## src/rtl/spi_rx_regs.sv

```systemverilog
// spi_rx_regs: write-only SPI Mode 0 slave feeding the oscillator control register bank.
// All logic runs on clk; SCK, CS and MOSI are brought in through 2-flop synchronizers.
// Frame format: [address byte][data byte]... while CS is low.
// Optional feature macro SPI_RX_BURST_EN: when defined, every data byte in a frame is
// written with address auto-increment; when undefined, only the first data byte is written.
module spi_rx_regs (
  input  logic       clk,
  input  logic       rst_n,
  input  logic       spi_mosi,
  input  logic       spi_sck,
  input  logic       spi_cs,
  input  logic       status_gate_active,
  input  logic       status_osc_running,
  output logic [7:0] reg_control,
  output logic [7:0] reg_freq_low,
  output logic [7:0] reg_freq_mid,
  output logic [7:0] reg_freq_high,
  output logic [7:0] reg_duty,
  output logic [7:0] reg_volume,
  output logic [7:0] reg_status
);

  localparam logic [1:0] ST_IDLE = 2'd0;
  localparam logic [1:0] ST_ADDR = 2'd1;
  localparam logic [1:0] ST_DATA = 2'd2;

  localparam logic [7:0] ADDR_CONTROL   = 8'h00;
  localparam logic [7:0] ADDR_FREQ_LOW  = 8'h02;
  localparam logic [7:0] ADDR_FREQ_MID  = 8'h03;
  localparam logic [7:0] ADDR_FREQ_HIGH = 8'h04;
  localparam logic [7:0] ADDR_DUTY      = 8'h05;
  localparam logic [7:0] ADDR_VOLUME    = 8'h06;

  logic       r_sck_s1, r_sck_s2, r_sck_prev;
  logic       r_cs_s1, r_cs_s2;
  logic       r_mosi_s1, r_mosi_s2;
  logic [1:0] r_sync_valid;
  logic       r_cs_armed;
  logic [1:0] r_state;
  logic [2:0] r_bit_cnt;
  logic [6:0] r_shift;
  logic [7:0] r_addr;

  logic       w_sck_rise;
  logic [7:0] w_byte;
  logic       w_byte_done;
  logic       w_wr_allow;
  logic       w_wr_en;

  // Synchronize the SPI pins into clk and keep the previous SCK sample for edge detect.
  always_ff @(posedge clk) begin
    // NOTE: sequential state uses non-blocking assignments so every flop samples pre-edge values.
    if (!rst_n) begin
      r_sck_s1     <= 1'b0;
      r_sck_s2     <= 1'b0;
      r_sck_prev   <= 1'b0;
      r_cs_s1      <= 1'b1;
      r_cs_s2      <= 1'b1;
      r_mosi_s1    <= 1'b0;
      r_mosi_s2    <= 1'b0;
      r_sync_valid <= 2'b00;
    end else begin
      r_sck_s1     <= spi_sck;
      r_sck_s2     <= r_sck_s1;
      r_sck_prev   <= r_sck_s2;
      r_cs_s1      <= spi_cs;
      r_cs_s2      <= r_cs_s1;
      r_mosi_s1    <= spi_mosi;
      r_mosi_s2    <= r_mosi_s1;
      r_sync_valid <= {r_sync_valid[0], 1'b1};
    end
  end

  assign w_sck_rise  = r_sck_s2 & ~r_sck_prev;
  assign w_byte      = {r_shift, r_mosi_s2};
  // A CS-high sample in the same cycle as the 8th edge discards the byte.
  assign w_byte_done = w_sck_rise && (r_bit_cnt == 3'd7) && !r_cs_s2;

`ifdef SPI_RX_BURST_EN
  assign w_wr_allow = 1'b1;
`else
  logic r_data_seen;

  // Remember that this frame already delivered its single data byte.
  always_ff @(posedge clk) begin
    if (!rst_n) begin
      r_data_seen <= 1'b0;
    end else if (r_cs_s2) begin
      r_data_seen <= 1'b0;
    end else if ((r_state == ST_DATA) && w_byte_done) begin
      r_data_seen <= 1'b1;
    end
  end

  assign w_wr_allow = ~r_data_seen;
`endif

  assign w_wr_en = (r_state == ST_DATA) && w_byte_done && w_wr_allow;

  // Transaction FSM: collect the address byte, then data bytes with address increment.
  // CS only opens a frame after a genuine high has been seen following reset, so a
  // reset in the middle of a frame cannot resume on the still-low CS.
  always_ff @(posedge clk) begin
    if (!rst_n) begin
      r_state    <= ST_IDLE;
      r_bit_cnt  <= 3'd0;
      r_shift    <= 7'd0;
      r_addr     <= 8'd0;
      r_cs_armed <= 1'b0;
    end else begin
      if (r_sync_valid[1] && r_cs_s2) begin
        r_cs_armed <= 1'b1;
      end
      if (r_cs_s2) begin
        r_state   <= ST_IDLE;
        r_bit_cnt <= 3'd0;
        r_shift   <= 7'd0;
      end else begin
        case (r_state)
          ST_IDLE: begin
            if (r_cs_armed) begin
              r_state   <= ST_ADDR;
              r_bit_cnt <= 3'd0;
            end
          end
          ST_ADDR, ST_DATA: begin
            if (w_sck_rise) begin
              r_bit_cnt <= r_bit_cnt + 3'd1;
              r_shift   <= {r_shift[5:0], r_mosi_s2};
              if (r_bit_cnt == 3'd7) begin
                if (r_state == ST_ADDR) begin
                  r_addr  <= w_byte;
                  r_state <= ST_DATA;
                end else begin
                  r_addr  <= r_addr + 8'd1;
                end
              end
            end
          end
          default: r_state <= ST_IDLE;
        endcase
      end
    end
  end

  // Register bank writes; unmapped addresses fall through with no effect.
  always_ff @(posedge clk) begin
    if (!rst_n) begin
      reg_control   <= 8'h00;
      reg_freq_low  <= 8'h00;
      reg_freq_mid  <= 8'h00;
      reg_freq_high <= 8'h00;
      reg_duty      <= 8'h00;
      reg_volume    <= 8'h00;
    end else if (w_wr_en) begin
      case (r_addr)
        ADDR_CONTROL:   reg_control   <= w_byte;
        ADDR_FREQ_LOW:  reg_freq_low  <= w_byte;
        ADDR_FREQ_MID:  reg_freq_mid  <= w_byte;
        ADDR_FREQ_HIGH: reg_freq_high <= w_byte;
        ADDR_DUTY:      reg_duty      <= w_byte;
        ADDR_VOLUME:    reg_volume    <= w_byte;
        default: ;
      endcase
    end
  end

  // Status register: one flop stage refreshed every clk from the core's live status.
  always_ff @(posedge clk) begin
    if (!rst_n) begin
      reg_status <= 8'h00;
    end else begin
      reg_status <= {6'b0, status_osc_running, status_gate_active};
    end
  end

endmodule

```

## config.mk

```make
export PLATFORM = asap7
export DESIGN_NAME = spi_rx_regs
export DESIGN_NICKNAME = d
export VERILOG_FILES = /design/src/rtl/spi_rx_regs.sv
export SDC_FILE = /design/constraint.sdc
export NUM_CORES = 1
export LEC_CHECK = 0
export BUFFER_PORTS_ARGS = -buffer_cell BUFx3_ASAP7_75t_R
export CAP_MARGIN = 5
export CORE_ASPECT_RATIO = 1.25
export CORE_UTILIZATION = 58
export CORNER = TC
export DETAILED_ROUTE_END_ITERATION = 7
export PLACE_DENSITY = 0.82
export SETUP_SLACK_MARGIN = 10.0
export SLEW_MARGIN = 20
export SYNTH_ARGS = -nofsm -noshare
export SYNTH_HDL_FRONTEND = slang
export SYNTH_SLANG_ARGS = --single-unit
```

## constraint.sdc

```tcl
# times in ps, capacitances in fF
create_clock -name clk -period 305 [get_ports clk]
set_input_delay 61 -clock clk [delete_from_list [all_inputs] [get_ports clk]]
set_output_delay 61 -clock clk [all_outputs]
set_load 1 [all_outputs]
```

==> qor.txt, run 1 <==
Final nets - 500
Clock Latency Late Sink - 64 ps
GRT Resource Usage Total - 9.26%
Post-synth top area cell - DFFHQNx1
Core ar. - 95.6 µm²
Peak supply drop - 3.17 mV
Drt initial violations - 68
CTS resizes - 0
Slew Viols, Final - 0
Clock Skew - 4.24 ps
Area contributors post-synth - DFFHQNx1, AND2x2, AND5x1, INVx1, AO21x1
Per-cell routed wire length - 1.89 µm
Hold-fix buffers, CTS - 0
Ports - 63
Hold Crit Class - input port to flop
Slew @ Worst Pin - 95.5 ps
IO Port Bufs - 56
Area Growth Syn to Fin - 12.7%
Max Freq - 3.48 GHz
Synth cell count leaders - DFFHQNx1, INVx1, AND2x2, BUFx2, AO21x1
Synthesized flop and latch total - 81
Post-Syn Area - 57.3 µm²
Die width - 10.9 µm
Leak pwr - 66.6 nW
CP Class - flop to flop
Die Y - 13.1 µm
YS warnings - 1
WL M2 - 368 µm
Via-to-Cell Ratio - 7.00
Hold slack final - 12.4 ps
Power per cell area - 8140 nW/µm²
CP endpoint kind - flop
Post-route ant nets - 0
Yosys top cell area share - 41.2%
CTS sink cnt - 81
MaxCap Viol Count - 0
Adder-Cell Fraction of Synth Area - 0%
Routed WL - 1.09 mm
Root Driver - BUFx4
Largest family of logic cells by synthesized area - simple AND/OR/NAND/NOR gates
Post-synthesis compound-gate area fraction - 19.1%
DR vias - 4037
Register area share after synthesis - 41.2%
Placed wire-length estimate - 802 µm
Fin Setup TNS - 0 ps
Grt total ovfl - 0
Mapped Cells - 441
Largest net degree at the start of global routing - 33
Simple-gate area share of the yosys netlist - 26.5%
Num rows - 40
Final hold vios - 0
Slew HR - 70.2%
TritonRoute pass-1 iters - 4
CP Data Arrival Time - 347 ps
Wire length on M4 - 95 µm
Tcrit/Tclk final - 94.3%
First-pass GRT wire length - 1.74 mm
Share of cells above drive strength 1 - 36.4%
Post-synth top flop - DFFHQNx1
Gpl congestion - 0.582
Die Footprint - 143 µm²
Reg clk slew, reported paths - 23 ps
Initial cell density of the core - 59.9%
Xor/xnor share of the synthesized area - 0.611%
Syn_area_per_cell - 0.130 µm²
Inserted Clock Buffers - 9
Async set-reset flop share out of synthesis - 0%
CTS tree - done
RSZ-0062 raised after global routing - false
Clk buf depth - 2
Vias in the first global route - 3709
Setup Fix Bufs, Post-CTS - 0
Wire length on M3 - 587 µm
Post-synth cell types - 34
Final Power - 0.526 mW
Cell with the most instances after synthesis - DFFHQNx1
Final setup viols - 0
N_diodes - 0
H-Tree Depth - 3
Outcome - finished clean
DRC - 0
CP startpoint kind - flop
Maximum fanout along the worst path - 12
Worst Path Required - 364 ps
Tmin final - 288 ps
-- cells in the final DEF (no fill, tap or decap), types with 2 or more instances in the layout --
cell       n
BUFx4      9
OR3x1      6
AO32x1     6
OR4x1      4
OR2x2      2
BUFx4f     4
AND5x1    33
BUFx3     77
AOI211x1   9
NOR2x1     8
TIELOx1    6
OR5x2      4
DFFHQNx1  81
OA211x2   19
AOI221x1  10
AND3x1    17
NAND2x1   12
INVx1     71
AOI21x1    2
AND2x2    51
AO21x1    34
OR5x1     10
OA21x2     6
-- power by group --
part	total [mW]	switching [mW]	internal, mW	leakage, nW
Combinational	0.0158	0.00970	0.00605	46.8
Clock	0.195	0.103	0.0918	2.00
Sequential	0.315	0.00139	0.314	17.8
Total	0.526	0.114	0.412	66.6
-- metrics by stage --
step | setup WS, ps | util (%) | std cells | cell area (µm²)
global route | 9.83 | 67.5 | 577 | 64.6
global placement | 18.2 | 65.6 | 561 | 62.7
floorplan | 14.5 | - | 446 | 57.5
CTS | 13.7 | 67.3 | 576 | 64.4
finish | 17.3 | 67.5 | 577 | 64.6
detailed placement | 16.6 | 65.6 | 561 | 62.7
-- metal layers --
metal  part of all wire [%]  up-vias  GRT usage (%)
M1                        -     1639              -
M7                        0        -              0
M6                        0        0              0
M3                       54      240           20.0
M2                       34     2104           18.7
M4                      8.7       54           2.77
M5                      3.5        0           3.44
-- logic make-up (layout without fill, tap and decap cells) --
group / count (synthesis) / after routing
AND/OR/NAND/NOR: 153 / 153
buffers and inverters: 114 / 165
AO/OA/AOI/OAI: 90 / 90
flip-flops: 81 / 81
XOR/XNOR: 2 / 2
other: 1 / 6
-- worst max-delay path, stage by stage (launching register included) --
cell,delay (ps)
DFFHQNx1,69
XNOR2x1,30
OR5x1,56
BUFx6f,26
OR5x2,72
AO21x1,29
-- layout make-up --
cell class	instances	area (µm²)
Tap cell	80	2.33
Clock inverter	1	0.0729
Tie cell	6	0.262
Inverter	71	3.11
Fill cell	507	31.1
Clock buffer	14	1.59
Sequential cell	81	23.6
Timing Repair Buffer	79	6.95
Multi-Input combinational cell	245	26.6
-- flip-flops by register name (all words and copies together), names as in the netlist --
register	flops
r_addr	8
r_bit_cnt	3
r_cs_armed	1
r_cs_s1	1
r_cs_s2	1
r_data_seen	1
r_mosi_s1	1
r_mosi_s2	1
r_sck_prev	1
r_sck_s1	1
r_sck_s2	1
r_shift	7
r_state	2
r_sync_valid	2
reg_control	8
reg_duty	8
reg_freq_high	8
reg_freq_low	8
reg_freq_mid	8
reg_status	2
reg_volume	8
-- path summary, 6_finish.rpt --
check	startpoint	end	slack, ps	cells after the start
max	r_state[1]$_SDFFE_PP0P_	reg_freq_low[3]$_SDFFE_PN0P_	17	5
max reg2reg	r_state[1]$_SDFFE_PP0P_	reg_freq_low[3]$_SDFFE_PN0P_	17	5
min reg2reg	r_sck_s1$_SDFF_PN0_	r_sck_s2$_SDFF_PN0_	48	1
min	rst_n	r_sync_valid[0]$_DFF_P_	12	1
Note: power is estimated with default switching activity, not from simulation.
==> inputs of run 2 (changes only) <==
- RECOVER_POWER: not set -> 25
==> qor.txt, run 2 (same netlist as run 1, synthesis figures left out) <==
Outcome - finished clean
Tmin final - 288 ps
Core ar. - 95.6 µm²
Slew @ Worst Pin - 98.4 ps
Reg clk slew, reported paths - 23 ps
Worst Hold Path EP - reg_status[1]$_SDFF_PN0_
Slew Viols, Final - 0
H-Tree Depth - 3
Final nets - 500
Final hold vios - 0
Most frequent cells in the layout - DFFHQNx1, INVx1, BUFx3
Final setup viols - 0
Hold Path Depth - 2
MaxCap Viol Count - 0
Clock Latency Late Sink - 64 ps
Slew HR - 69.2%
Post-route ant nets - 0
Most common cell after layout, fill and taps aside - DFFHQNx1
Clock Skew - 4.24 ps
Routed WL - 1.09 mm
Grt total ovfl - 0
CP Class - flop to flop
Fin util - 67.2%
Share of cells above drive strength 1 - 36.4%
Largest net degree at the start of global routing - 33
Vias in the first global route - 3709
Clk pwr share - 37.0%
Final Cell Area - 64.3 µm²
Placed cell count - 561
Reg-to-reg endpoint - reg_control[5]$_SDFFE_PN0P_
CP Data Arrival Time - 349 ps
Seq pwr share - 60.0%
Internal - 0.411 mW
Die width - 10.9 µm
Maximum fanout along the worst path - 12
Num rows - 40
Leak pwr - 65.4 nW
Peak supply drop - 3.17 mV
Comb pwr share - 3.0%
Drt initial violations - 81
Switching share of power - 21.6%
DR vias - 4059
Inserted Clock Buffers - 9
Max Freq - 3.47 GHz
CTS sink cnt - 81
First-pass GRT wire length - 1.74 mm
N_diodes - 0
Final critical-path setup slack - 16.8 ps
Area post-placement - 62.7 µm²
Area Growth Syn to Fin - 12.2%
Root Driver - BUFx4
Power per cell area - 8170 nW/µm²
RSZ-0062 raised after global routing - false
Via-to-Cell Ratio - 7.03
Clk buf depth - 2
Placed wire-length estimate - 802 µm
Fin Setup TNS - 0 ps
TritonRoute pass-1 iters - 3
Die Y - 13.1 µm
Cell Count, Final, Fillers Out - 577
Min-delay src - status_osc_running
Dpl ws - 16.6 ps
Per-cell routed wire length - 1.89 µm
Reg2Reg Setup Slack - 17 ps
GRT Resource Usage Total - 9.26%
Psw - 0.114 mW
Gpl congestion - 0.582
Worst Path Required - 365 ps
DRC - 0
Ports - 63
Tcrit/Tclk final - 94.5%
Reg-to-Reg Start - r_state[1]$_SDFFE_PP0P_
Worst reg2reg path depth - 5
CP startpoint kind - flop
Initial cell density of the core - 59.9%
CP endpoint kind - flop
CTS tree - done
Die Footprint - 143 µm²
IO Port Bufs - 56
Hold Crit Class - input port to flop
==> run 2: cell type report <==
type	count	area (µm²)
Multi-Input combinational cell	245	26.6
Clock buffer	14	1.59
Clock inverter	1	0.0729
Fill cell	524	31.3
Sequential cell	81	23.6
Tap cell	80	2.33
Inverter	71	3.11
Timing Repair Buffer	79	6.68
Tie cell	6	0.262
==> run 2: power by group through the flow <==
stage / Sequential, mW / Clock, mW / Combinational [mW]
final: 0.315 / 0.194 / 0.0155
after floorplan: 0.329 / 0 / 0.0131
after global routing: 0.315 / 0.204 / 0.0164
after CTS: 0.315 / 0.195 / 0.0158
after global placement: 0.329 / 0 / 0.0154
after detailed placement: 0.329 / 0 / 0.0157
==> run 2: worst max-delay path by stage <==
stage | to | slack (ps) | start
after CTS | reg_volume[2]$_SDFFE_PN0P_ | 14 | r_state[0]$_SDFFE_PP0P_
after detailed placement | reg_volume[7]$_SDFFE_PN0P_ | 17 | r_state[0]$_SDFFE_PP0P_
after global placement | reg_control[7]$_SDFFE_PN0P_ | 18 | r_state[0]$_SDFFE_PP0P_
after global routing | reg_freq_low[7]$_SDFFE_PN0P_ | 10 | r_state[0]$_SDFFE_PP0P_
final | reg_control[5]$_SDFFE_PN0P_ | 17 | r_state[1]$_SDFFE_PP0P_
after floorplan | reg_freq_mid[0]$_SDFFE_PN0P_ | 15 | r_bit_cnt[1]$_SDFFE_PP0P_
==> run 2: worst max-delay path, cell delays in order, from the launching register on <==
cell and delay [ps]:
DFFHQNx1 69, XNOR2x1 30, OR5x1 56, BUFx6f 26, OR5x2 72, AO21x1 30
==> run 2: routing by layer <==
metal	vias up	GRT usage, %	wire [µm]
M7	-	0	0
M6	0	0	0
M5	0	3.44	38
M4	54	2.77	92
M3	259	20.0	590
M2	2107	18.7	368
M1	1639	-	-
==> run 2: repair_timing <==
item                                    CTS  global route
resized for setup                         0             5
setup buffers                             0             0
hold buffers                              0             0
endpoints found under the setup margin    0            39
==> run 2: through the flow <==
stage	hold slack [ps]	power, mW
floorplan	45.7	0.342
global placement	47.2	0.344
detailed placement	48.7	0.344
CTS	11.3	0.526
global route	8.33	0.536
finish	12.4	0.525
==> inputs of run 3 (changes only) <==
- CORE_UTILIZATION: 58 -> 25
- PLACE_DENSITY: 0.82 -> 0.43
==> qor.txt, run 3 (same netlist as run 1, synthesis figures left out) <==
Power per cell area - 8240 nW/µm²
Leak pwr - 67.7 nW
Area post-placement - 64.6 µm²
Per-cell routed wire length - 2.02 µm
Critical path destination - reg_freq_low[6]$_SDFFE_PN0P_
CP endpoint kind - flop
GR Layer Usage M3 - 11.3%
Final hold vios - 0
Tmin final - 292 ps
Drt initial violations - 62
CP Data Arrival Time - 346 ps
Worst Path Required - 359 ps
Cell Count, Final, Fillers Out - 625
CTS tree - done
Critical-path cell list - BUFx6f, XOR2x1, AND5x1, BUFx3, AND5x1, AO21x1
Clk buf depth - 2
Die Footprint - 294 µm²
Slew HR - 58.9%
Final Power - 0.547 mW
Slowest cell on crit path - DFFHQNx1
IO Port Bufs - 56
Initial cell density of the core - 25.4%
CP startpoint kind - flop
Reg-to-Reg Start - r_state[1]$_SDFFE_PP0P_
Crit path buf inv count - 2
H-Tree Depth - 3
Final critical-path setup slack - 13.0 ps
Hold Crit Class - input port to flop
Largest net degree at the start of global routing - 38
Reg-to-reg endpoint - reg_freq_low[6]$_SDFFE_PN0P_
Max Freq - 3.43 GHz
Final nets - 503
Clock Latency Late Sink - 66 ps
CP Class - flop to flop
Crit path from - r_state[1]$_SDFFE_PP0P_
Placed wire-length estimate - 952 µm
Top cell by count, worst path - AND5x1
Tcrit/Tclk final - 95.7%
Peak supply drop - 2.41 mV
MaxCap Viol Count - 0
Reg2Reg Setup Slack - 13 ps
First-pass GRT wire length - 2.01 mm
Slowest Stage Delay on Critical Path - 66 ps
Slew @ Worst Pin - 132 ps
Placed cell count - 609
Die width - 15.5 µm
CP delay by family, top - simple AND/OR/NAND/NOR gates
Slew Viols, Final - 0
Final setup viols - 0
Via-to-Cell Ratio - 6.43
Stages on worst setup path - 6
Die Y - 18.9 µm
Worst reg2reg path depth - 6
Core ar. - 226 µm²
Post-route ant nets - 0
Hold slack final - 9.90 ps
Gpl congestion - 0.547
GRT Resource Usage Total - 5.37%
Fin util - 29.4%
Most common cell after layout, fill and taps aside - DFFHQNx1
Inserted Clock Buffers - 9
Vias in the first global route - 3950
N_diodes - 0
Num rows - 62
Outcome - finished clean
Routed WL - 1.26 mm
Grt total ovfl - 0
Reg clk slew, reported paths - 25 ps
Busiest layer in global routing - M3
Maximum fanout along the worst path - 18
GR Layer Usage M2 - 11.2%
DR vias - 4016
Share of cells above drive strength 1 - 37.1%
Hold-fix buffers, CTS - 0
Area Growth Syn to Fin - 15.9%
RSZ-0062 raised after global routing - true
DRC - 0
CTS sink cnt - 81
Fin Setup TNS - 0 ps
Clock Skew - 4.85 ps
Dpl ws - 0.0524 ps
Ports - 63
TritonRoute pass-1 iters - 2
Final Cell Area - 66.4 µm²
Most frequent cells in the layout - DFFHQNx1, INVx1, BUFx3
M4 Usage GRT - 1.49%
Root Driver - BUFx4
[run 3: layer usage]
layer  part of all wire, %  routed length, µm
M5                     3.6                 46
M6                       0                  0
M2                      40                501
M7                       0                  0
M3                      52                651
M4                     5.1                 65
[run 3: worst min-delay path by stage]
stage	endpoint	slack (ps)	cells past startpoint	start
after detailed placement	r_cs_s2$_SDFF_PN1_	47	1	r_cs_s1$_SDFF_PN1_
final	r_sck_s1$_SDFF_PN0_	10	2	spi_sck
after CTS	r_sck_s1$_SDFF_PN0_	7	2	spi_sck
after floorplan	r_cs_s2$_SDFF_PN1_	46	1	r_cs_s1$_SDFF_PN1_
after global routing	reg_status[0]$_SDFF_PN0_	5	2	status_gate_active
after global placement	r_cs_s2$_SDFF_PN1_	46	1	r_cs_s1$_SDFF_PN1_
[run 3: timing repair]
action / in CTS / in global routing
endpoints found under the setup margin: 14 / 48
gates resized for setup: 3 / 3
setup buffers: 0 / 0
cloned: 0 / 0
[run 3: final cells by class]
class | instances | area [µm²]
well taps | 124 | 3.62
fillers | 1100 | 160
multi-input cells | 245 | 26.7
flip-flops and latches | 81 | 23.6
clock inverters | 2 | 0.190
repair buffers | 82 | 7.20
inverters | 71 | 3.11
tie cells | 6 | 0.262
clock buffers | 14 | 1.72
[run 3: power by group]
group / switching (mW) / leakage [nW] / internal (mW) / total [mW]
sequential: 0.00161 / 17.8 / 0.314 / 0.315
combinational: 0.00946 / 47.5 / 0.00536 / 0.0149
clock: 0.110 / 2.43 / 0.107 / 0.217
